This run uses the ASAP7 PDK with modified .lib files. The gates' delay, capacitance and power values were changed, so the results differ from those of the original ASAP7. The other PDK files (.lef, .gds, wire RC) are unchanged.

File: src/rtl/find_peak_win.sv
// find_peak_win: streaming per-frame peak finder reporting the max sample, its index and NEIGH neighbours each side
// Ports:
//   clk_in, rst                          clock, synchronous active-high reset
//   s_axis_tvalid/tready/tdata/tlast     sample stream in
//   m_axis_tvalid/tready                 result handshake
//   m_axis_tdata                         window, slot k at [k*DATA_WIDTH +: DATA_WIDTH], slot NEIGH = peak
//   m_axis_taddr                         peak index within the frame (saturating)
//   m_axis_tovf                          frame longer than 2^ADDR_WIDTH samples
module find_peak_win #(
    parameter int DATA_WIDTH = 8,
    parameter int ADDR_WIDTH = 6,
    parameter int NEIGH      = 1,
    parameter int SIGNED     = 0
) (
    input  logic                                clk_in,
    input  logic                                rst,
    input  logic                                s_axis_tvalid,
    output logic                                s_axis_tready,
    input  logic [DATA_WIDTH-1:0]               s_axis_tdata,
    input  logic                                s_axis_tlast,
    output logic                                m_axis_tvalid,
    input  logic                                m_axis_tready,
    output logic [(2*NEIGH+1)*DATA_WIDTH-1:0]   m_axis_tdata,
    output logic [ADDR_WIDTH-1:0]               m_axis_taddr,
    output logic                                m_axis_tovf
);
    localparam int PW = $clog2(NEIGH + 1);
    localparam logic [PW-1:0] NP = PW'(NEIGH);
    localparam logic [ADDR_WIDTH-1:0] IMAX = '1;
    typedef logic [DATA_WIDTH-1:0] smp_t;
    smp_t hist[NEIGH], pre[NEIGH], post[NEIGH], n_pre[NEIGH], n_post[NEIGH];
    smp_t peak, n_peak;
    logic [PW-1:0] pcnt, n_pcnt;
    logic [ADDR_WIDTH-1:0] idx, pidx, n_pidx;
    logic first, sat, ovf, n_ovf, gt, beat;
    logic [(2*NEIGH+1)*DATA_WIDTH-1:0] win;
    assign s_axis_tready = ~m_axis_tvalid | m_axis_tready;
    assign beat = s_axis_tvalid & s_axis_tready;
    assign gt = (SIGNED != 0) ? ($signed(s_axis_tdata) > $signed(peak)) : (s_axis_tdata > peak);
    // Post-update working state for the current beat; also the value captured into the result on tlast.
    // sat marks that the index counter already reached its top, so any further beat is an overflow.
    always_comb begin
        n_pre = pre;
        n_post = post;
        n_peak = peak;
        n_pcnt = pcnt;
        n_pidx = pidx;
        n_ovf = first ? 1'b0 : (ovf | sat);
        if (first || gt) begin
            for (int k = 0; k < NEIGH; k++) begin
                n_pre[k] = first ? '0 : hist[k];
                n_post[k] = '0;
            end
            n_peak = s_axis_tdata;
            n_pidx = first ? '0 : idx;
            n_pcnt = '0;
        end else if (pcnt < NP) begin
            for (int k = 0; k < NEIGH; k++)
                if (PW'(k) == pcnt) n_post[k] = s_axis_tdata;
            n_pcnt = pcnt + 1'b1;
        end
        for (int k = 0; k < NEIGH; k++) begin
            win[k*DATA_WIDTH +: DATA_WIDTH] = n_pre[k];
            win[(NEIGH+1+k)*DATA_WIDTH +: DATA_WIDTH] = n_post[k];
        end
        win[NEIGH*DATA_WIDTH +: DATA_WIDTH] = n_peak;
    end
    // hist[0] is the oldest of the last NEIGH samples, so it lines up with pre slot 0.
    always_ff @(posedge clk_in) begin
        if (rst) begin
            first <= 1'b1;
            idx <= '0;
            sat <= 1'b0;
            ovf <= 1'b0;
            peak <= '0;
            pidx <= '0;
            pcnt <= '0;
            for (int k = 0; k < NEIGH; k++) begin
                hist[k] <= '0;
                pre[k] <= '0;
                post[k] <= '0;
            end
            m_axis_tvalid <= 1'b0;
            m_axis_tdata <= '0;
            m_axis_taddr <= '0;
            m_axis_tovf <= 1'b0;
        end else begin
            if (m_axis_tready) m_axis_tvalid <= 1'b0;
            if (beat) begin
                pre <= n_pre;
                post <= n_post;
                peak <= n_peak;
                pcnt <= n_pcnt;
                pidx <= n_pidx;
                ovf <= n_ovf;
                first <= s_axis_tlast;
                sat <= s_axis_tlast ? 1'b0 : (sat | (idx == IMAX));
                idx <= s_axis_tlast ? '0 : ((idx == IMAX) ? idx : idx + 1'b1);
                for (int k = 0; k < NEIGH-1; k++) hist[k] <= s_axis_tlast ? '0 : hist[k+1];
                hist[NEIGH-1] <= s_axis_tlast ? '0 : s_axis_tdata;
                if (s_axis_tlast) begin
                    m_axis_tvalid <= 1'b1;
                    m_axis_tdata <= win;
                    m_axis_taddr <= n_pidx;
                    m_axis_tovf <= n_ovf;
                end
            end
        end
    end
endmodule

File: config.mk
export PLATFORM = asap7
export DESIGN_NAME = find_peak_win
export DESIGN_NICKNAME = d
export VERILOG_FILES = /design/src/rtl/find_peak_win.sv
export SDC_FILE = /design/constraint.sdc
export NUM_CORES = 1
export LEC_CHECK = 0
export BUFFER_PORTS_ARGS = -buffer_cell BUFx2_ASAP7_75t_R
export CAP_MARGIN = 20
export CORE_UTILIZATION = 40
export CORNER = TC
export CTS_BUF_LIST = BUFx16f_ASAP7_75t_R
export DETAILED_ROUTE_END_ITERATION = 10
export PLACE_DENSITY_LB_ADDON = 0.12
export SKIP_CTS_REPAIR_TIMING = 1
export SLEW_MARGIN = 20
export SYNTH_ARGS = -nofsm -noshare
export SYNTH_HDL_FRONTEND = slang
export SYNTH_SLANG_ARGS = --single-unit
export TC_NLDM_LIB_FILES = /design/modified/asap7sc7p5t_AO_RVT_TT_nldm_211120.lib /design/modified/asap7sc7p5t_INVBUF_RVT_TT_nldm_220122.lib /design/modified/asap7sc7p5t_OA_RVT_TT_nldm_211120.lib /design/modified/asap7sc7p5t_SIMPLE_RVT_TT_nldm_211120.lib /design/modified/asap7sc7p5t_SEQ_RVT_TT_nldm_220123.lib
export TNS_END_PERCENT = 50
File: constraint.sdc
# times in ps, capacitances in fF
create_clock -name clk_in -period 555 [get_ports clk_in]
set_input_delay 0 -clock clk_in [delete_from_list [all_inputs] [get_ports clk_in]]
set_output_delay 0 -clock clk_in [all_outputs]
set_load 2 [all_outputs]
File: asap7_excerpts/config.mk
# From asap7/config.mk (excerpt)
# The design's config.mk overrides what is set with ?=.
export DONT_USE_CELLS          = *x1p*_ASAP7* *xp*_ASAP7*
export DONT_USE_CELLS          += SDF* ICG*
export MIN_ROUTING_LAYER       ?= M2
export MIN_CLK_ROUTING_LAYER   ?= M4
export MAX_ROUTING_LAYER       ?= M7
File: asap7_excerpts/tech.lef
# From asap7/lef/asap7_tech_1x_201209.lef (excerpt)
LAYER M1
  TYPE ROUTING ;
  DIRECTION VERTICAL ;
  PITCH 0.036 ;
  WIDTH 0.018 ;
END M1
LAYER M2
  TYPE ROUTING ;
  DIRECTION HORIZONTAL ;
  WIDTH 0.018 ;
  PITCH 0.045 0.036 ;
END M2
LAYER M3
  TYPE ROUTING ;
  DIRECTION VERTICAL ;
  PITCH 0.036 ;
  WIDTH 0.018 ;
END M3
LAYER M4
  TYPE ROUTING ;
  DIRECTION HORIZONTAL ;
  PITCH 0.048 ;
  WIDTH 0.024 ;
END M4
LAYER M5
  TYPE ROUTING ;
  DIRECTION VERTICAL ;
  PITCH 0.048 ;
  WIDTH 0.024 ;
END M5
LAYER M6
  TYPE ROUTING ;
  DIRECTION HORIZONTAL ;
  PITCH 0.064 ;
  WIDTH 0.032 ;
END M6
LAYER M7
  TYPE ROUTING ;
  DIRECTION VERTICAL ;
  PITCH 0.064 ;
  WIDTH 0.032 ;
  TYPE ROUTING ;
  DIRECTION VERTICAL ;
END M7
# From asap7/lef/asap7sc7p5t_28_R_1x_220121a.lef (excerpt)
SITE asap7sc7p5t
  CLASS CORE ;
  SIZE 0.054 BY 0.270 ;
END asap7sc7p5t
File: asap7_excerpts/setRC.tcl
# From asap7/setRC.tcl (excerpt)
# Resistance in kohm and capacitance in fF, per um of wire. Final timing uses extracted values instead.
set_layer_rc -layer M2 -resistance 4.62311E-02 -capacitance 1.84542E-01
set_layer_rc -layer M3 -resistance 3.63251E-02 -capacitance 1.53955E-01
set_layer_rc -layer M4 -resistance 2.03083E-02 -capacitance 1.89434E-01
set_layer_rc -layer M5 -resistance 1.93005E-02 -capacitance 1.71593E-01
set_layer_rc -layer M6 -resistance 1.18619E-02 -capacitance 1.76146E-01
set_layer_rc -layer M7 -resistance 1.25311E-02 -capacitance 1.47030E-01
set_wire_rc -signal -resistance 3.23151E-02 -capacitance 1.73323E-01
set_wire_rc -clock -resistance 5.13971E-02 -capacitance 1.44549E-01
File: asap7_excerpts/modified/cells.lib
/* modified .lib (not the original values) */
/* An excerpt, not the whole library; the values are the modified ones that the flow read. Cells:
   for some kinds of gate, the type with the most instances after synthesis of run 1. It also covers
   part of the worst setup path after layout of run 1. Delay tables are given for some arcs of that
   path, cut to the rows and columns near its slews and loads. Of an arc's conditions, only those
   that set its delay on the path are kept. The other tables are samples, cut to their first index
   points. Units and nominal conditions, the same in each file, are given once. Other cells,
   attributes and tables are omitted. */
/* /design/modified/asap7sc7p5t_AO_RVT_TT_nldm_211120.lib (modified) */
library (asap7sc7p5t_AO_RVT_TT_nldm_211120) {
  delay_model : table_lookup;
  capacitive_load_unit (1,ff);
  leakage_power_unit : "1pW";
  time_unit : "1ps";
  voltage_unit : "1V";
  nom_voltage : 0.7;
  lu_table_template (delay_template_7x7_x1) {
    variable_1 : input_net_transition;
    variable_2 : total_output_net_capacitance;
  }
  cell (AO21x1_ASAP7_75t_R) {
    area : 0.08748;
    leakage_power () {
      value : 66.7332;
    }
    pin (Y) {
      direction : output;
      function : "(A1 * A2) + (B)";
      max_capacitance : 46.08;
      timing () {
        related_pin : "A2";
        timing_sense : positive_unate;
        timing_type : combinational;
        cell_rise (delay_template_7x7_x1) {
          index_1 ("80, 160");
          index_2 ("11.52, 23.04");
          values ( \
            "65.2783, 104.801", \
            "71.5182, 111.35" \
          );
        }
      }
    }
    pin (A1) {
      direction : input;
      capacitance : 0.517103;
    }
    pin (A2) {
      direction : input;
      capacitance : 0.530119;
    }
    pin (B) {
      direction : input;
      capacitance : 0.530785;
    }
  }
}
/* /design/modified/asap7sc7p5t_INVBUF_RVT_TT_nldm_220122.lib (modified) */
library (asap7sc7p5t_INVBUF_RVT_TT_nldm_211120) {
  lu_table_template (delay_template_7x7_x1) {
    variable_1 : input_net_transition;
    variable_2 : total_output_net_capacitance;
  }
  power_lut_template (power_template_7x7_x1) {
    variable_1 : input_transition_time;
    variable_2 : total_output_net_capacitance;
  }
  cell (BUFx2_ASAP7_75t_R) {
    area : 0.0729;
    leakage_power () {
      value : 95.4982;
    }
    pin (Y) {
      direction : output;
      function : "A";
      max_capacitance : 92.16;
      timing () {
        related_pin : "A";
        timing_sense : positive_unate;
        timing_type : combinational;
        cell_rise (delay_template_7x7_x1) {
          index_1 ("5, 10");
          index_2 ("1.44, 2.88, 5.76");
          values ( \
            "14.911, 17.8304, 23.0911", \
            "16.4762, 19.3343, 24.6914" \
          );
        }
      }
    }
    pin (A) {
      direction : input;
      capacitance : 0.411395;
    }
  }
  cell (INVx1_ASAP7_75t_R) {
    area : 0.04374;
    leakage_power () {
      value : 28.6489;
    }
    pin (Y) {
      direction : output;
      function : "!A";
      max_capacitance : 46.08;
      timing () {
        related_pin : "A";
        timing_sense : negative_unate;
        timing_type : combinational;
        cell_rise (delay_template_7x7_x1) {
          index_1 ("5, 10");
          index_2 ("0.72, 1.44, 2.88");
          values ( \
            "5.04222, 7.18411, 11.3701", \
            "6.35053, 8.47961, 12.6384" \
          );
        }
      }
      internal_power () {
        related_pin : "A";
        rise_power (power_template_7x7_x1) {
          index_1 ("5, 10");
          index_2 ("0.72, 1.44, 2.88");
          values ( \
            "0.0948293, 0.0973105, 0.0989867", \
            "0.0906649, 0.0930056, 0.0937225" \
          );
        }
      }
    }
    pin (A) {
      direction : input;
      capacitance : 0.650924;
    }
  }
}
/* /design/modified/asap7sc7p5t_OA_RVT_TT_nldm_211120.lib (modified) */
library (asap7sc7p5t_OA_RVT_TT_nldm_211120) {
  lu_table_template (delay_template_7x7_x1) {
    variable_1 : input_net_transition;
    variable_2 : total_output_net_capacitance;
  }
  power_lut_template (power_template_7x7_x1) {
    variable_1 : input_transition_time;
    variable_2 : total_output_net_capacitance;
  }
  cell (OAI22x1_ASAP7_75t_R) {
    area : 0.1458;
    leakage_power () {
      value : 107.326;
    }
    pin (Y) {
      direction : output;
      function : "(!A1 * !A2) + (!B1 * !B2)";
      max_capacitance : 46.08;
      timing () {
        related_pin : "B1";
        timing_sense : negative_unate;
        timing_type : combinational;
        when : "(A1 * !A2 * !B2)";
        cell_fall (delay_template_7x7_x1) {
          index_1 ("40, 80, 160");
          index_2 ("0.72, 1.44");
          values ( \
            "12.9006, 15.023", \
            "16.5635, 19.309", \
            "21.1118, 24.8094" \
          );
        }
      }
      internal_power () {
        related_pin : "B2";
        when : "(!A1 * A2 * !B1)";
        rise_power (power_template_7x7_x1) {
          index_1 ("5, 10");
          index_2 ("0.72, 1.44");
          values ( \
            "0.348421, 0.349182", \
            "0.342905, 0.343038" \
          );
        }
      }
    }
    pin (A1) {
      direction : input;
      capacitance : 1.15589;
    }
    pin (A2) {
      direction : input;
      capacitance : 1.30486;
    }
    pin (B1) {
      direction : input;
      capacitance : 1.05705;
    }
    pin (B2) {
      direction : input;
      capacitance : 1.21153;
    }
  }
}
/* /design/modified/asap7sc7p5t_SIMPLE_RVT_TT_nldm_211120.lib (modified) */
library (asap7sc7p5t_SIMPLE_RVT_TT_nldm_211120) {
  lu_table_template (delay_template_7x7_x1) {
    variable_1 : input_net_transition;
    variable_2 : total_output_net_capacitance;
  }
  cell (AND2x2_ASAP7_75t_R) {
    area : 0.08748;
    leakage_power () {
      value : 91.3695;
    }
    pin (Y) {
      direction : output;
      function : "(A * B)";
      max_capacitance : 92.16;
    }
    pin (A) {
      direction : input;
      capacitance : 0.41566;
    }
    pin (B) {
      direction : input;
      capacitance : 0.452637;
    }
  }
  cell (AND5x2_ASAP7_75t_R) {
    area : 0.2916;
    pin (Y) {
      direction : output;
      function : "(A * B * C * D * E)";
      max_capacitance : 368.64;
      timing () {
        related_pin : "B";
        timing_sense : positive_unate;
        timing_type : combinational;
        cell_rise (delay_template_7x7_x1) {
          index_1 ("10, 20, 40");
          index_2 ("5.76, 11.52");
          values ( \
            "34.5978, 44.4404", \
            "36.3783, 46.2224", \
            "39.796, 49.6816" \
          );
        }
      }
    }
    pin (A) {
      direction : input;
      capacitance : 0.857777;
    }
    pin (B) {
      direction : input;
      capacitance : 0.816115;
    }
    pin (C) {
      direction : input;
      capacitance : 0.840923;
    }
    pin (D) {
      direction : input;
      capacitance : 0.814951;
    }
    pin (E) {
      direction : input;
      capacitance : 0.804043;
    }
  }
  cell (MAJx2_ASAP7_75t_R) {
    area : 0.13122;
    leakage_power () {
      value : 96.3541;
    }
    pin (Y) {
      direction : output;
      function : "(A * B) + (A * C) + (B * C)";
      max_capacitance : 92.16;
      timing () {
        related_pin : "A";
        timing_sense : positive_unate;
        timing_type : combinational;
        cell_rise (delay_template_7x7_x1) {
          index_1 ("5, 10, 20");
          index_2 ("1.44, 2.88");
          values ( \
            "22.0246, 25.9328", \
            "23.5238, 27.4242", \
            "26.8114, 30.6965" \
          );
        }
      }
    }
    pin (A) {
      direction : input;
      capacitance : 0.615547;
    }
    pin (B) {
      direction : input;
      capacitance : 1.16154;
    }
    pin (C) {
      direction : input;
      capacitance : 0.98778;
    }
  }
  cell (NAND2x1_ASAP7_75t_R) {
    area : 0.08748;
    leakage_power () {
      value : 47.4425;
    }
    pin (Y) {
      direction : output;
      function : "(!A) + (!B)";
      max_capacitance : 46.08;
      timing () {
        related_pin : "A";
        timing_sense : negative_unate;
        timing_type : combinational;
        cell_rise (delay_template_7x7_x1) {
          index_1 ("5, 10, 20");
          index_2 ("0.72, 1.44, 2.88");
          values ( \
            "6.74512, 8.67185, 12.4298", \
            "7.86013, 9.8501, 13.5955", \
            "10.238, 12.1904, 15.9823" \
          );
        }
      }
    }
    pin (A) {
      direction : input;
      capacitance : 0.831754;
    }
    pin (B) {
      direction : input;
      capacitance : 0.831878;
    }
  }
  cell (NOR2x1_ASAP7_75t_R) {
    area : 0.08748;
    leakage_power () {
      value : 56.6233;
    }
    pin (Y) {
      direction : output;
      function : "(!A * !B)";
      max_capacitance : 46.08;
      timing () {
        related_pin : "A";
        timing_sense : negative_unate;
        timing_type : combinational;
        cell_rise (delay_template_7x7_x1) {
          index_1 ("5, 10");
          index_2 ("0.72, 1.44, 2.88");
          values ( \
            "10.0658, 13.1087, 19.1032", \
            "11.6966, 14.7635, 20.7891" \
          );
        }
      }
    }
    pin (A) {
      direction : input;
      capacitance : 0.710966;
    }
    pin (B) {
      direction : input;
      capacitance : 0.722198;
    }
  }
  cell (OR3x1_ASAP7_75t_R) {
    area : 0.08748;
    leakage_power () {
      value : 46.4297;
    }
    pin (Y) {
      direction : output;
      function : "(A) + (B) + (C)";
      max_capacitance : 46.08;
      timing () {
        related_pin : "A";
        timing_sense : positive_unate;
        timing_type : combinational;
        cell_rise (delay_template_7x7_x1) {
          index_1 ("5, 10");
          index_2 ("0.72, 1.44");
          values ( \
            "9.57938, 11.7828", \
            "10.7859, 12.9851" \
          );
        }
      }
    }
    pin (A) {
      direction : input;
      capacitance : 0.467292;
    }
    pin (B) {
      direction : input;
      capacitance : 0.436919;
    }
    pin (C) {
      direction : input;
      capacitance : 0.437145;
    }
  }
  cell (XOR2x1_ASAP7_75t_R) {
    area : 0.17496;
    leakage_power () {
      value : 120.677;
    }
    pin (Y) {
      direction : output;
      function : "(A * !B) + (!A * B)";
      max_capacitance : 46.08;
      timing () {
        related_pin : "A";
        timing_sense : positive_unate;
        timing_type : combinational;
        when : "!B";
        cell_rise (delay_template_7x7_x1) {
          index_1 ("40, 80, 160");
          index_2 ("1.44, 2.88, 5.76");
          values ( \
            "29.843, 35.7041, 47.1209", \
            "36.1852, 41.969, 53.3434", \
            "44.7842, 50.5575, 61.7864" \
          );
        }
      }
    }
    pin (A) {
      direction : input;
      capacitance : 1.18482;
    }
    pin (B) {
      direction : input;
      capacitance : 1.18761;
    }
  }
}
/* /design/modified/asap7sc7p5t_SEQ_RVT_TT_nldm_220123.lib (modified) */
library (asap7sc7p5t_SEQ_RVT_TT_nldm_220123) {
  lu_table_template (delay_template_7x7) {
    variable_1 : input_net_transition;
    variable_2 : total_output_net_capacitance;
  }
  power_lut_template (passive_power_template_7x1) {
    variable_1 : input_transition_time;
  }
  cell (DFFHQNx1_ASAP7_75t_R) {
    area : 0.2916;
    leakage_power () {
      value : 183.79;
    }
    pin (QN) {
      direction : output;
      function : "IQN";
      max_capacitance : 46.08;
      timing () {
        related_pin : "CLK";
        timing_sense : non_unate;
        timing_type : rising_edge;
        cell_rise (delay_template_7x7) {
          index_1 ("5, 10");
          index_2 ("1.44, 2.88, 5.76");
          values ( \
            "46.0651, 53.1285, 64.9722", \
            "47.6058, 54.6707, 66.5129" \
          );
        }
      }
    }
    pin (CLK) {
      direction : input;
      capacitance : 0.450999;
      internal_power () {
        when : "(!D * !QN)";
        fall_power (passive_power_template_7x1) {
          index_1 ("5, 10");
          values ( \
            "0.4935, 0.490548" \
          );
        }
      }
    }
    pin (D) {
      direction : input;
      capacitance : 0.530881;
    }
    ff (IQN,IQNN) {
      clocked_on : "CLK";
      next_state : "!D";
    }
  }
}
The following results are with the modified .lib, not the original.
* Word-level counts from Yosys, hierarchy flattened
Memories as Yosys holds them, arrays and structs flattened.
Cells that the tools add are included.
** Cells by class
- $add $sub $neg :: 2
- $lt $le $gt $ge :: 2
- Equal/unequal tests :: 2
- Multiplexer cells :: 25
- Bitwise logic cells :: 5
- Reduce and logical (&&, ||, !) cells :: 6
** Operators with widths (number)
- $mux W8 :: 8
- $mux W6 :: 4
- $mux W1 :: 13
- $gt A8 B8 Y1 :: 1
- $reduce_or A8 Y1 :: 1
- $add A6 B1 Y6 const B :: 1
- $eq A6 B6 Y1 const B :: 1
- $reduce_and A2 Y1 :: 3
- $or A1 B1 Y1 :: 3
- $ne A2 B2 Y1 const B :: 1
- $reduce_bool A2 Y1 :: 1
- $add A1 B1 Y1 const B :: 1
- $and A1 B1 Y1 :: 1
- $logic_or A1 B1 Y1 :: 1
- $lt A1 B1 Y1 const B :: 1
- $not A1 Y1 :: 1
** Storage, ports and cells
- Bits in registers :: 72
- RAM bits :: 8
- Output and inout port bits :: 33
- Memories kept :: 1
** Memories
- hist :: depth 1, bits a word 8, read ports 1, clocked after memory_dff 0, wr ports 1, RTL line 31 : smp_t hist[NEIGH], pre[NEIGH], post[NEIGH], n_pre[NEIGH], n_post[NEIGH];

* Depth between registers and ports, before layout
Gate-level depths: netlist of run 1.
- Depth in word-level cells :: 8
- Mapped depth :: 10
- Gate-level depth less buffers :: 6

* Worst setup path before layout of run 1
OpenSTA, ideal clock, no wires.
- Path kind :: register to register
- Start :: register peak[6]
- End :: register pidx[5]
- Library setup time :: 18.8 ps
- Arrival time :: 235.6 ps
- Required time :: 536.2 ps
- Path slack :: 300.6 ps
- Stages on the path, launching flop included :: 9
- Path buffers :: 2
- Period minus slack after synthesis :: 254.4 ps
- Path through :: DFFHQNx1 > XOR2x1 > AND5x2 > OAI21x1 > AO22x2 > OR4x1 > BUFx6f > BUFx4f > OAI22x1
** On the way
- Cells in the longest elaborated chain, start to end :: 3
** Ends and longest elaborated chain
- start, declared :: RTL line 32 : smp_t peak, n_peak;
- start signal, assigned :: RTL line 92 : peak <= n_peak;
- $gt A8 B8 Y1 :: RTL line 39 : assign gt = (SIGNED != 0) ? ($signed(s_axis_tdata) > $signed(peak)) : (s_axis_tdata > peak);
- $logic_or A1 B1 Y1 :: RTL line 49 : if (first || gt) begin
- $mux W6 :: RTL line 49
- end signal, assigned :: RTL line 94 : pidx <= n_pidx;
- end, declared :: RTL line 34 : logic [ADDR_WIDTH-1:0] idx, pidx, n_pidx;
No other way between the ends.
A chain may end at the register's enable or synchronous reset.

* Worst setup path after layout of run 1
- Start :: register peak[7]
- End :: register pre[1] (netlist name)
** On the way
- Cells in the longest elaborated chain, start to end :: 3
** Ends and longest elaborated chain
- $gt A8 B8 Y1 :: RTL line 39
- $logic_or A1 B1 Y1 :: RTL line 49
- $mux W8 :: RTL line 49
- end signal, assigned :: RTL line 90 : pre <= n_pre;
- end, declared :: RTL line 31
No other way between the ends.

* Use of the excerpt's cells after synthesis of run 1
** Instances and area
- DFFHQNx1 :: number 80, total area 23.328 um^2
- INVx1 :: number 67, total area 2.931 um^2
- BUFx2 :: number 40, total area 2.916 um^2
- OAI22x1 :: number 27, total area 3.937 um^2
- AO21x1 :: number 25, total area 2.187 um^2
- NOR2x1 :: number 23, total area 2.012 um^2
- AND2x2 :: number 13, total area 1.137 um^2
- NAND2x1 :: number 7, total area 0.612 um^2
- XOR2x1 :: number 4, total area 0.700 um^2
- OR3x1 :: number 4, total area 0.350 um^2
- MAJx2 :: number 2, total area 0.262 um^2
- AND5x2 :: number 1, total area 0.292 um^2
- other types (22) :: number 127, total area 15.324 um^2
- total :: number 420, total area 55.987 um^2

* Cell delays on the worst setup path of the routed design of run 1
Extracted parasitics: loads include the wires, and delays are computed at the effective capacitance, not at the whole load.
** Start of the path
- Path kind :: register to register
- Clock arrival at the launching flip-flop :: 38.0 ps
** Arcs
- DFFHQNx1 :: pins CLK to QN, edges rise to rise, input wire delay 0.0 ps, slew at the input 9.6 ps, load capacitance 3.95 fF, arc delay 58.8 ps
- XOR2x1 :: pins A to Y, edges rise to rise, input wire delay 0.3 ps, slew at the input 42.1 ps, load capacitance 1.60 fF, arc delay 30.8 ps
- AND5x2 :: pins B to Y, edges rise to rise, input wire delay 0.1 ps, slew at the input 25.7 ps, load capacitance 4.23 fF, arc delay 34.6 ps
- OA21x2 :: pins B to Y, edges rise to rise, input wire delay 0.5 ps, slew at the input 21.7 ps, load capacitance 0.70 fF, arc delay 18.7 ps
- OA22x2 :: pins B1 to Y, edges rise to rise, input wire delay 0.1 ps, slew at the input 7.1 ps, load capacitance 27.64 fF, arc delay 57.8 ps
- AO21x1 :: pins A2 to Y, edges rise to rise, input wire delay 3.0 ps, slew at the input 106.8 ps, load capacitance 18.51 fF, arc delay 90.0 ps
- OAI22x1 :: pins B1 to Y, edges rise to fall, input wire delay 3.7 ps, slew at the input 152.7 ps, load capacitance 0.69 fF, arc delay 20.6 ps
** End of the path
- Arrival time :: 356.8 ps
- Required time :: 585.6 ps
- Path slack :: 228.8 ps

The following results are with the modified .lib, not the original.
==> summary.md, run 1 <==
| Metric | Value |
|---|---|
| Crit end category | flip-flop |
| Data arrival, critical path | 357 ps |
| Leakage | 35.7 nW |
| CTS tree | built |
| Fin crit share | 58.8% |
| Critical Path Source Type | flip-flop |
| Post-Syn Nets | 433 |
| H-tree levels | 3 |
| Yosys top cell area share | 41.7% |
| Drt drc | 0 |
| First-pass GRT wire length | 1620 µm |
| Longest Clk Path Bufs | 2 |
| Pin count of the biggest net entering global routing | 38 |
| Grt ovf | 0 |
| RSZ-0062 raised after global routing | false |
| Fillers | 681 |
| Hold Vio Cnt, Final | 0 |
| Inserted Diodes | 0 |
| DR WL/cell | 1.99 µm |
| Drt first pass iters | 4 |
| Dpl hpwl | 692 µm |
| Final GP Congestion | 0.530 |
| Slew of the pin with the lowest slew margin | 184 ps |
| Tmin final | 326 ps |
| Final nets | 441 |
| WL M3 | 504 µm |
| Synth Instances | 420 |
| Drt initial violations | 89 |
| DIE AREA | 191 µm² |
| Final setup vio count | 0 |
| I/O pin cnt | 46 |
| Xor/xnor share of the synthesized area | 2.11% |
| Core area | 137 µm² |
| Worst Hold Class | input pin to flip-flop |
| Final setup TNS | 0 ps |
| #FFs+latches synth | 80 |
| Global Route Usage Sum | 6.76% |
| Share of layout cells above drive strength 1 | 30.5% |
| M4 Routed Length | 53 µm |
| PnR Total Power | 0.388 mW |
| Worst-path clk slew | 10 ps |
| Synth area leaders | DFFHQNx1 42%, OAI22x1 7.0%, INVx1 5.2% |
| Clk sink count | 80 |
| Uppermost routed layer | M5 |
| Ys Warns | 1 |
| Asr flop ratio synth | 0% |
| Clock Tree Root | BUFx16f |
| Num rows | 43 |
| Seq/Total Area, Yosys | 41.7% |
| Vias in the first global route | 3,250 |
| Crit path launch | peak[7] |
| Post-synth top cells | 80 x DFFHQNx1, 67 x INVx1, 40 x BUFx2 |
| Die width | 13.8 µm |
| Unique masters post-synth | 34 |
| Area growth syn-to-layout | 9.58% |
| Post-Syn Area | 56.0 µm² |
| Worst clock skew | 3.04 ps |
| Cell Area, Placed | 56.6 µm² |
| Max-slew violation count | 0 |
| Cell Pwr Density | 6330 nW/µm² |
| Routed WL | 1040 µm |
| VDD IR-drop max | 2.24 mV |
| Chip height | 13.8 µm |
| Post-route ant nets | 0 |
| Routed M2 length | 443 µm |
| Reg2reg start | peak[7] |
| Highest clock rate | 3070 MHz |
| Initial core utilization | 41.0% |
| Vias | 3,562 |
| Hold endpoint | hist[0][0] |
| Max Cap Viol | 0 |
| Critical path peak fanout | 35 |
| Finished Cell Area | 61.4 µm² |
| Worst R2R Path Depth | 6 |
| Post-synth top flop | DFFHQNx1 |
| Post-synthesis adder-cell area fraction | 0.469% |
| Most frequent cell after synthesis | DFFHQNx1 |
| Hold depth | 3 |
| Clk Latency, worst-skew pair | 39 ps |
| Simple-Gate Fraction of Synth Area | 11.4% |
| Reg-to-Reg End | pre[1] |
| Worst slew margin | 42.5% |
| Outcome | finished clean |
| DR vias/cell | 6.86 |
| Average cell area after synthesis | 0.133 µm² |
| Synth area leader | DFFHQNx1 |
| Compound-Gate Fraction of Synth Area | 29.8% |
| Worst hold start | s_axis_tdata[0] |
| Largest family of logic cells by synthesized area | compound AO/OA/AOI/OAI gates |
| # port buffers | 45 |
| Worst R2R Setup Slack | 229 ps |
| Setup CP Type | flip-flop to flip-flop |
| WP data required | 586 ps |
| CTS Buf Count | 9 |
[worst max-delay path: stages, from the launching register on]
cell and delay, ps:
DFFHQNx1 59, XOR2x1 31, AND5x2 35, OA21x2 19, OA22x2 58, AO21x1 90, OAI22x1 21
[layout make-up]
type,instances,area [µm²],area share (%)
multi-input combinational,213,24.5,39.9
sequential,80,23.3,38.0
timing repair buffer,57,4.16,6.77
clock buffer,11,3.53,5.75
inverter,67,2.93,4.78
tap,86,2.51,4.09
clock inverter,5,0.394,0.642
[stage by stage]
step                instances  hold slack (ps)  setup slack (ps)  utilization, %
finish                    519             2.94               229            44.9
global route              519             2.10               214            44.9
CTS                       507            -16.2               230            44.3
detailed placement        491             25.6               233            41.4
global placement          491             24.5               235            41.4
floorplan                 420             16.6               301               -
[sequential cells by signal, indices dropped and copies added, names as in the netlist]
signal and cells:
first 1, m_axis_tvalid 1, sat 1, pidx 6
peak 8, m_axis_taddr 6, pcnt 1, pre 8
ovf 1, hist 8, m_axis_tdata 24, idx 6
m_axis_tovf 1, post 8
[per-layer routing]
metal,up-vias,GRT usage (%)
M2,1990,14.9
M4,37,2.10
M3,122,13.2
M5,0,2.86
M1,1413,-
M6,0,0
M7,-,0
[how the worst max path moves through the flow]
stage / depth (start not counted) / end / slack, ps
4_1_cts: 6 / pre[5] / 230
6_report: 6 / pre[1] / 229
3_3_place_gp: 6 / pre[1] / 235
2_1_floorplan: 8 / pidx[5] / 301
3_5_place_dp: 6 / pre[2] / 233
5_1_grt: 6 / pre[1] / 214
[report_power, final]
| group | internal, mW | switching (mW) |
|---|---|---|
| clock network | 0.121 | 0.0716 |
| logic | 0.0152 | 0.0216 |
| registers | 0.154 | 0.00483 |
| total | 0.290 | 0.0981 |
[placed cells by master, fill, tap and decap left out, types with 4 or more instances in the layout]
cell type  count
NOR2x1        23
OR3x1          4
AND3x1        12
AND2x2        13
OAI22x1       27
XOR2x1         4
NAND2x1        7
OA31x2         8
AO32x1        24
INVx1         69
AOI21x1       12
DFFHQNx1      80
AO21x1        25
OA21x2        23
BUFx16f       11
BUFx2         57
OA211x2        4
[cell families after synthesis]
family,Yosys count
adder cells (fa/ha/maj),2
AND/OR/NAND/NOR,69
AO/OA/AOI/OAI,135
XOR/XNOR,7
flip-flops,80
buffers and inverters,127
Power figures use the tool's default switching activity.
==> run 2, diff against run 1 <==
Clock period 555 ps to 312 ps, I/O delays scaled along.
The following results are with the modified .lib, not the original.
==> run 2 against run 1 <==
Against the previous run: non-clock buffer count increased by 11; wire length down 1.9%; die area is the same; via count is essentially flat; cell area is 1.3% higher; sequential power increased by 78%; core utilization rose by 0.57 points; critical path depth rose by 1.
==> summary.md, run 2 (synthesis gave the netlist of run 1 again) <==
| Metric | Value |
|---|---|
| Outcome | finished clean |
| Data arrival, critical path | 307 ps (-50 ps) |
| Clock Tree Root | BUFx16f |
| PnR Total Power | 0.673 mW (+73%) |
| Pre-CTS WS | 37.6 ps (-195 ps) |
| Post-route ant nets | 0 (unchanged) |
| Critical path cell sequence | XOR2x1 -> AND5x2 -> OA21x2 -> OA22x2 -> BUFx3 -> AND2x2 -> OA31x2 |
| CTS Buf Count | 9 (unchanged) |
| Final setup TNS | 0 ps (unchanged) |
| Tmin final | 280 ps (-46.7 ps) |
| Fin crit share | 89.6% (+31 points) |
| Num rows | 43 (unchanged) |
| Family with the most delay on the worst path | compound AO/OA/AOI/OAI gates |
| Longest Clk Path Bufs | 2 (unchanged) |
| Crit path buf inv count | 1 (+1) |
| Slew of the pin with the lowest slew margin | 109 ps (-74.9 ps) |
| Max Cap Viol | 0 (unchanged) |
| Drt drc | 0 (unchanged) |
| WP data required | 340 ps (-246 ps) |
| Finished Cell Area | 62.1 µm² (+1.3%) |
| Cell Pwr Density | 10,800 nW/µm² (+71%) |
| Commonest non-fill, non-tap cell in the layout | DFFHQNx1 |
| Worst Hold Class | input pin to flip-flop |
| DR WL/cell | 1.92 µm (-4.0%) |
| Routed WL | 1020 µm (-1.9%) |
| Area growth syn-to-layout | 11.0% |
| Hold slack final | 2.73 ps (-0.202 ps) |
| Post-route setup slack | 32.4 ps (-196 ps) |
| RSZ-0062 raised after global routing | false |
| Vias in the first global route | 3,215 (-1.1%) |
| Top reg by flops | m_axis_tdata |
| Final GP Congestion | 0.519 (-2.1%) |
| Worst slew margin | 65.9% (+23 points) |
| Die width | 13.8 µm (unchanged) |
| Final nets | 452 (+2.5%) |
| Crit end category | flip-flop |
| Setup CP Type | flip-flop to flip-flop |
| Global Route Usage Sum | 6.69% (-0.075 points) |
| Worst clock skew | 3.04 ps (+0.000340 ps) |
| DIE AREA | 191 µm² (unchanged) |
| Leakage | 36.6 nW (+2.5%) |
| Layout Cells excl Fill | 530 (+2.1%) |
| Grt ovf | 0 (unchanged) |
| Drt initial violations | 73 (-18%) |
| Most frequent cells in the layout | 80 x DFFHQNx1, 67 x INVx1, 58 x BUFx2 |
| Clk sink count | 80 (unchanged) |
| Cell Area, Placed | 57.5 µm² (+1.6%) |
| Final setup vio count | 0 (unchanged) |
| M4 Routed Length | 64 µm (+21%) |
| Max-slew violation count | 0 (unchanged) |
| Initial core utilization | 41.0% (unchanged) |
| Critical Path Source Type | flip-flop |
| WL M3 | 486 µm (-3.6%) |
| Slowest-stage cell, CP | DFFHQNx1 |
| Dpl hpwl | 712 µm (+2.8%) |
| Drt first pass iters | 4 (unchanged) |
| Clk Latency, worst-skew pair | 39 ps (about the same) |
| Worst-path clk slew | 10 ps (about the same) |
| Inserted Diodes | 0 (unchanged) |
| Chip height | 13.8 µm (unchanged) |
| Core area | 137 µm² (unchanged) |
| Slowest cell delay on critical path | 60 ps (-30 ps) |
| Max FFs per register | 24 (unchanged) |
| Pin count of the biggest net entering global routing | 28 (-26%) |
| VDD IR-drop max | 4.54 mV (+100%) |
| DR vias/cell | 6.73 (-2.0%) |
| Routed M2 length | 437 µm (-1.4%) |
| First-pass GRT wire length | 1610 µm (-0.68%) |
| Highest clock rate | 3580 MHz (+17%) |
| H-tree levels | 3 (unchanged) |
| Inst Count DP | 501 (+2.0%) |
| Critical path peak fanout | 27 (-23%) |
| Share of layout cells above drive strength 1 | 32.7% (+2.2 points) |
| CTS tree | built |
| I/O pin cnt | 46 (unchanged) |
| Vias | 3,565 (+0.084%) |
| Hold Vio Cnt, Final | 0 (unchanged) |
| # port buffers | 45 (unchanged) |
| Post-layout util | 45.5% (+0.57 points) |
run 2: cell types whose count changed in the layout (fill, tap and decap cells not counted), sizes merged:
cell	delta
INV	+1
BUF	+10
run 2: power breakdown:
group / total (mW) / leakage (nW) / switching (mW) / internal [mW]
Clock: 0.323 / 3.88 / 0.126 / 0.198
Sequential: 0.282 / 14.1 / 0.00852 / 0.273
Combinational: 0.0677 / 18.6 / 0.0386 / 0.0291
run 2: area by class of cell:
| cell class | count | area [µm²] |
|---|---|---|
| clock buffers | 10 | 3.21 |
| clock inverters | 6 | 0.481 |
| fillers | 707 | 74.5 |
| inverters | 67 | 2.93 |
| multi-input cells | 213 | 24.5 |
| flip-flops and latches | 80 | 23.3 |
| well taps | 86 | 2.51 |
| repair buffers | 68 | 5.16 |
run 2: worst reg2reg max path, delay by kind of cell, from the launching register on:
kind,cells,stage delay (ps)
flip-flops,1,60
XOR/XNOR,1,32
buffers and inverters,1,40
AO/OA/AOI/OAI,3,67
AND/OR/NAND/NOR,2,69
run 2: routing by layer:
metal | vias to the layer above | global-route usage [%] | part of all wire (%)
M1 | 1435 | - | -
M4 | 36 | 2.82 | 6.3
M3 | 122 | 12.6 | 48
M5 | 0 | 1.89 | 2.6
M6 | 0 | 0 | 0
M7 | - | 0 | 0
M2 | 1972 | 15.4 | 43
run 2: worst paths after layout:
| path | startpoint | endpoint | slack [ps] | cells after the start |
|---|---|---|---|---|
| setup reg to reg | peak[6] | m_axis_tdata[15] | 32 | 7 |
| hold reg to reg | pidx[3] | pidx[3] | 46 | 1 |
| setup / recovery | peak[6] | m_axis_tdata[15] | 32 | 7 |
| hold / removal | s_axis_tdata[2] | hist[0][2] | 3 | 3 |
==> run 3, diff against run 2 <==
Settings changed: MAX_ROUTING_LAYER from default to M5.
Clock period 312 ps to 260 ps, I/O delays scaled along.
The following results are with the modified .lib, not the original.
==> run 3 against run 2 <==
Against the previous run: count of clock-buffer cells in the layout stayed put; power rose by 19%; wire length is the same; critical path type unchanged; critical endpoint is now m_axis_tdata[13]; largest power group unchanged.
==> summary.md, run 3 (synthesis gave the netlist of run 1 again) <==
| Metric | Value |
|---|---|
| Commonest non-fill, non-tap cell in the layout | DFFHQNx1 |
| Crit end category | flip-flop |
| Max Cap Viol | 0 (unchanged) |
| Worst Hold Class | input pin to flip-flop |
| WP data required | 285 ps (-54 ps) |
| Drt first pass iters | 4 (unchanged) |
| Clk sink count | 80 (unchanged) |
| Highest clock rate | 3990 MHz (+12%) |
| Routed WL | 1020 µm (unchanged) |
| I/O pin cnt | 46 (unchanged) |
| Longest Clk Path Bufs | 2 (unchanged) |
| Area growth syn-to-layout | 12.0% |
| CTS Buf Count | 9 (unchanged) |
| DR WL/cell | 1.89 µm (-1.1%) |
| Critical Path Source Type | flip-flop |
| Chip height | 13.8 µm (unchanged) |
| Cell Pwr Density | 12,800 nW/µm² (+18%) |
| CTS tree | built |
| PnR Total Power | 0.803 mW (+19%) |
| Data arrival, critical path | 276 ps (-31 ps) |
| Vias | 3,561 (-0.11%) |
| DIE AREA | 191 µm² (unchanged) |
| Global Route Usage Sum | 8.59% (+1.9 points) |
| Top reg by flops | m_axis_tdata |
| Final setup vio count | 0 (unchanged) |
| Critical path peak fanout | 15 (-44%) |
| Die width | 13.8 µm (unchanged) |
| Leakage | 37.5 nW (+2.4%) |
| Worst-path clk slew | 9 ps (about the same) |
| Fin crit share | 96.3% (+6.7 points) |
| Hold Vio Cnt, Final | 0 (unchanged) |
| Tmin final | 250 ps (-29.2 ps) |
| Pin count of the biggest net entering global routing | 20 (-29%) |
| Share of layout cells above drive strength 1 | 32.9% (+0.23 points) |
| Max FFs per register | 24 (unchanged) |
| Fillers | 687 (-2.8%) |
| RSZ-0062 raised after global routing | false |
| Final setup TNS | 0 ps (unchanged) |
| Most frequent cells in the layout | 80 x DFFHQNx1, 70 x INVx1, 57 x BUFx2 |
| # port buffers | 45 (unchanged) |
| Drt initial violations | 95 (+30%) |
| Vias in the first global route | 3,227 (+0.37%) |
| Worst R2R Path Depth | 7 (unchanged) |
| First-pass GRT wire length | 1600 µm (-0.87%) |
| DR vias/cell | 6.64 (-1.2%) |
| VDD IR-drop max | 4.27 mV (-6.1%) |
| Setup CP Type | flip-flop to flip-flop |
| Max-slew violation count | 0 (unchanged) |
| Final GP Congestion | 0.566 (+9.1%) |
| H-tree levels | 3 (unchanged) |
| Drt drc | 0 (unchanged) |
| Worst clock skew | 3.20 ps (+0.164 ps) |
| Outcome | finished clean |
| Post-route ant nets | 0 (unchanged) |
| Worst slew margin | 65.5% (-0.41 points) |
| Pre-CTS WS | 10.9 ps (-26.7 ps) |
| Clock Tree Root | BUFx16f |
| Initial core utilization | 41.0% (unchanged) |
| Clk Latency, worst-skew pair | 39 ps (about the same) |
| Post-route setup slack | 9.58 ps (-22.8 ps) |
| Dpl hpwl | 713 µm (+0.24%) |
| Core area | 137 µm² (unchanged) |
| Grt ovf | 0 (unchanged) |
| Final nets | 458 (+1.3%) |
| Inserted Diodes | 0 (unchanged) |
| Hold depth | 3 (unchanged) |
| Num rows | 43 (unchanged) |
| Slew of the pin with the lowest slew margin | 110 ps (+1.32 ps) |
-- run 3: critical path: stages (launching register included) --
cell and delay, ps:
DFFHQNx1 57, XOR2x1 30, AND5x2 36, OA21x2 18, OA22x2 24, BUFx3 30, AND2x2 20, OA31x2 19
-- run 3: routing by layer --
| layer | wire [µm] | vias up | track usage, % |
|---|---|---|---|
| M1 | - | 1447 | - |
| M7 | 0 | - | - |
| M2 | 467 | 1962 | 15.7 |
| M5 | 31 | 0 | 2.82 |
| M3 | 470 | 116 | 12.1 |
| M4 | 46 | 36 | 1.77 |
| M6 | 0 | 0 | - |
-- run 3: path summary, 6_finish.rpt --
| path | from | end | slack, ps |
|---|---|---|---|
| hold reg to reg | pidx[4] | pidx[4] | 46 |
| hold / removal | s_axis_tdata[0] | hist[0][0] | 2 |
| setup / recovery | peak[6] | m_axis_tdata[13] | 10 |
| setup reg to reg | peak[6] | m_axis_tdata[13] | 10 |
-- run 3: metrics by stage --
step / hold WS (ps) / cell area (µm²) / cells / util (%)
after floorplan: 16.6 / 56.0 / 420 / -
after global placement: 24.7 / 58.2 / 508 / 42.6
final: 1.74 / 62.7 / 536 / 45.9
after global routing: 3.47 / 62.7 / 536 / 45.9
after CTS: -16.6 / 61.8 / 524 / 45.2
after detailed placement: 25.0 / 58.2 / 508 / 42.6
-- run 3: cell type report --
cell class | count | area, µm² | area share, %
Clock buffer | 10 | 3.21 | 5.12
Tap cell | 86 | 2.51 | 4.00
Timing Repair Buffer | 74 | 5.82 | 9.28
Sequential cell | 80 | 23.3 | 37.2
Clock inverter | 6 | 0.394 | 0.628
Inverter | 67 | 2.93 | 4.67
Multi-Input combinational cell | 213 | 24.5 | 39.1
-- run 3: power breakdown --
group / internal (mW) / total [mW] / switching, mW
sequential: 0.328 / 0.337 / 0.00847
clock: 0.236 / 0.381 / 0.146
combinational: 0.0367 / 0.0854 / 0.0486
total: 0.600 / 0.803 / 0.203
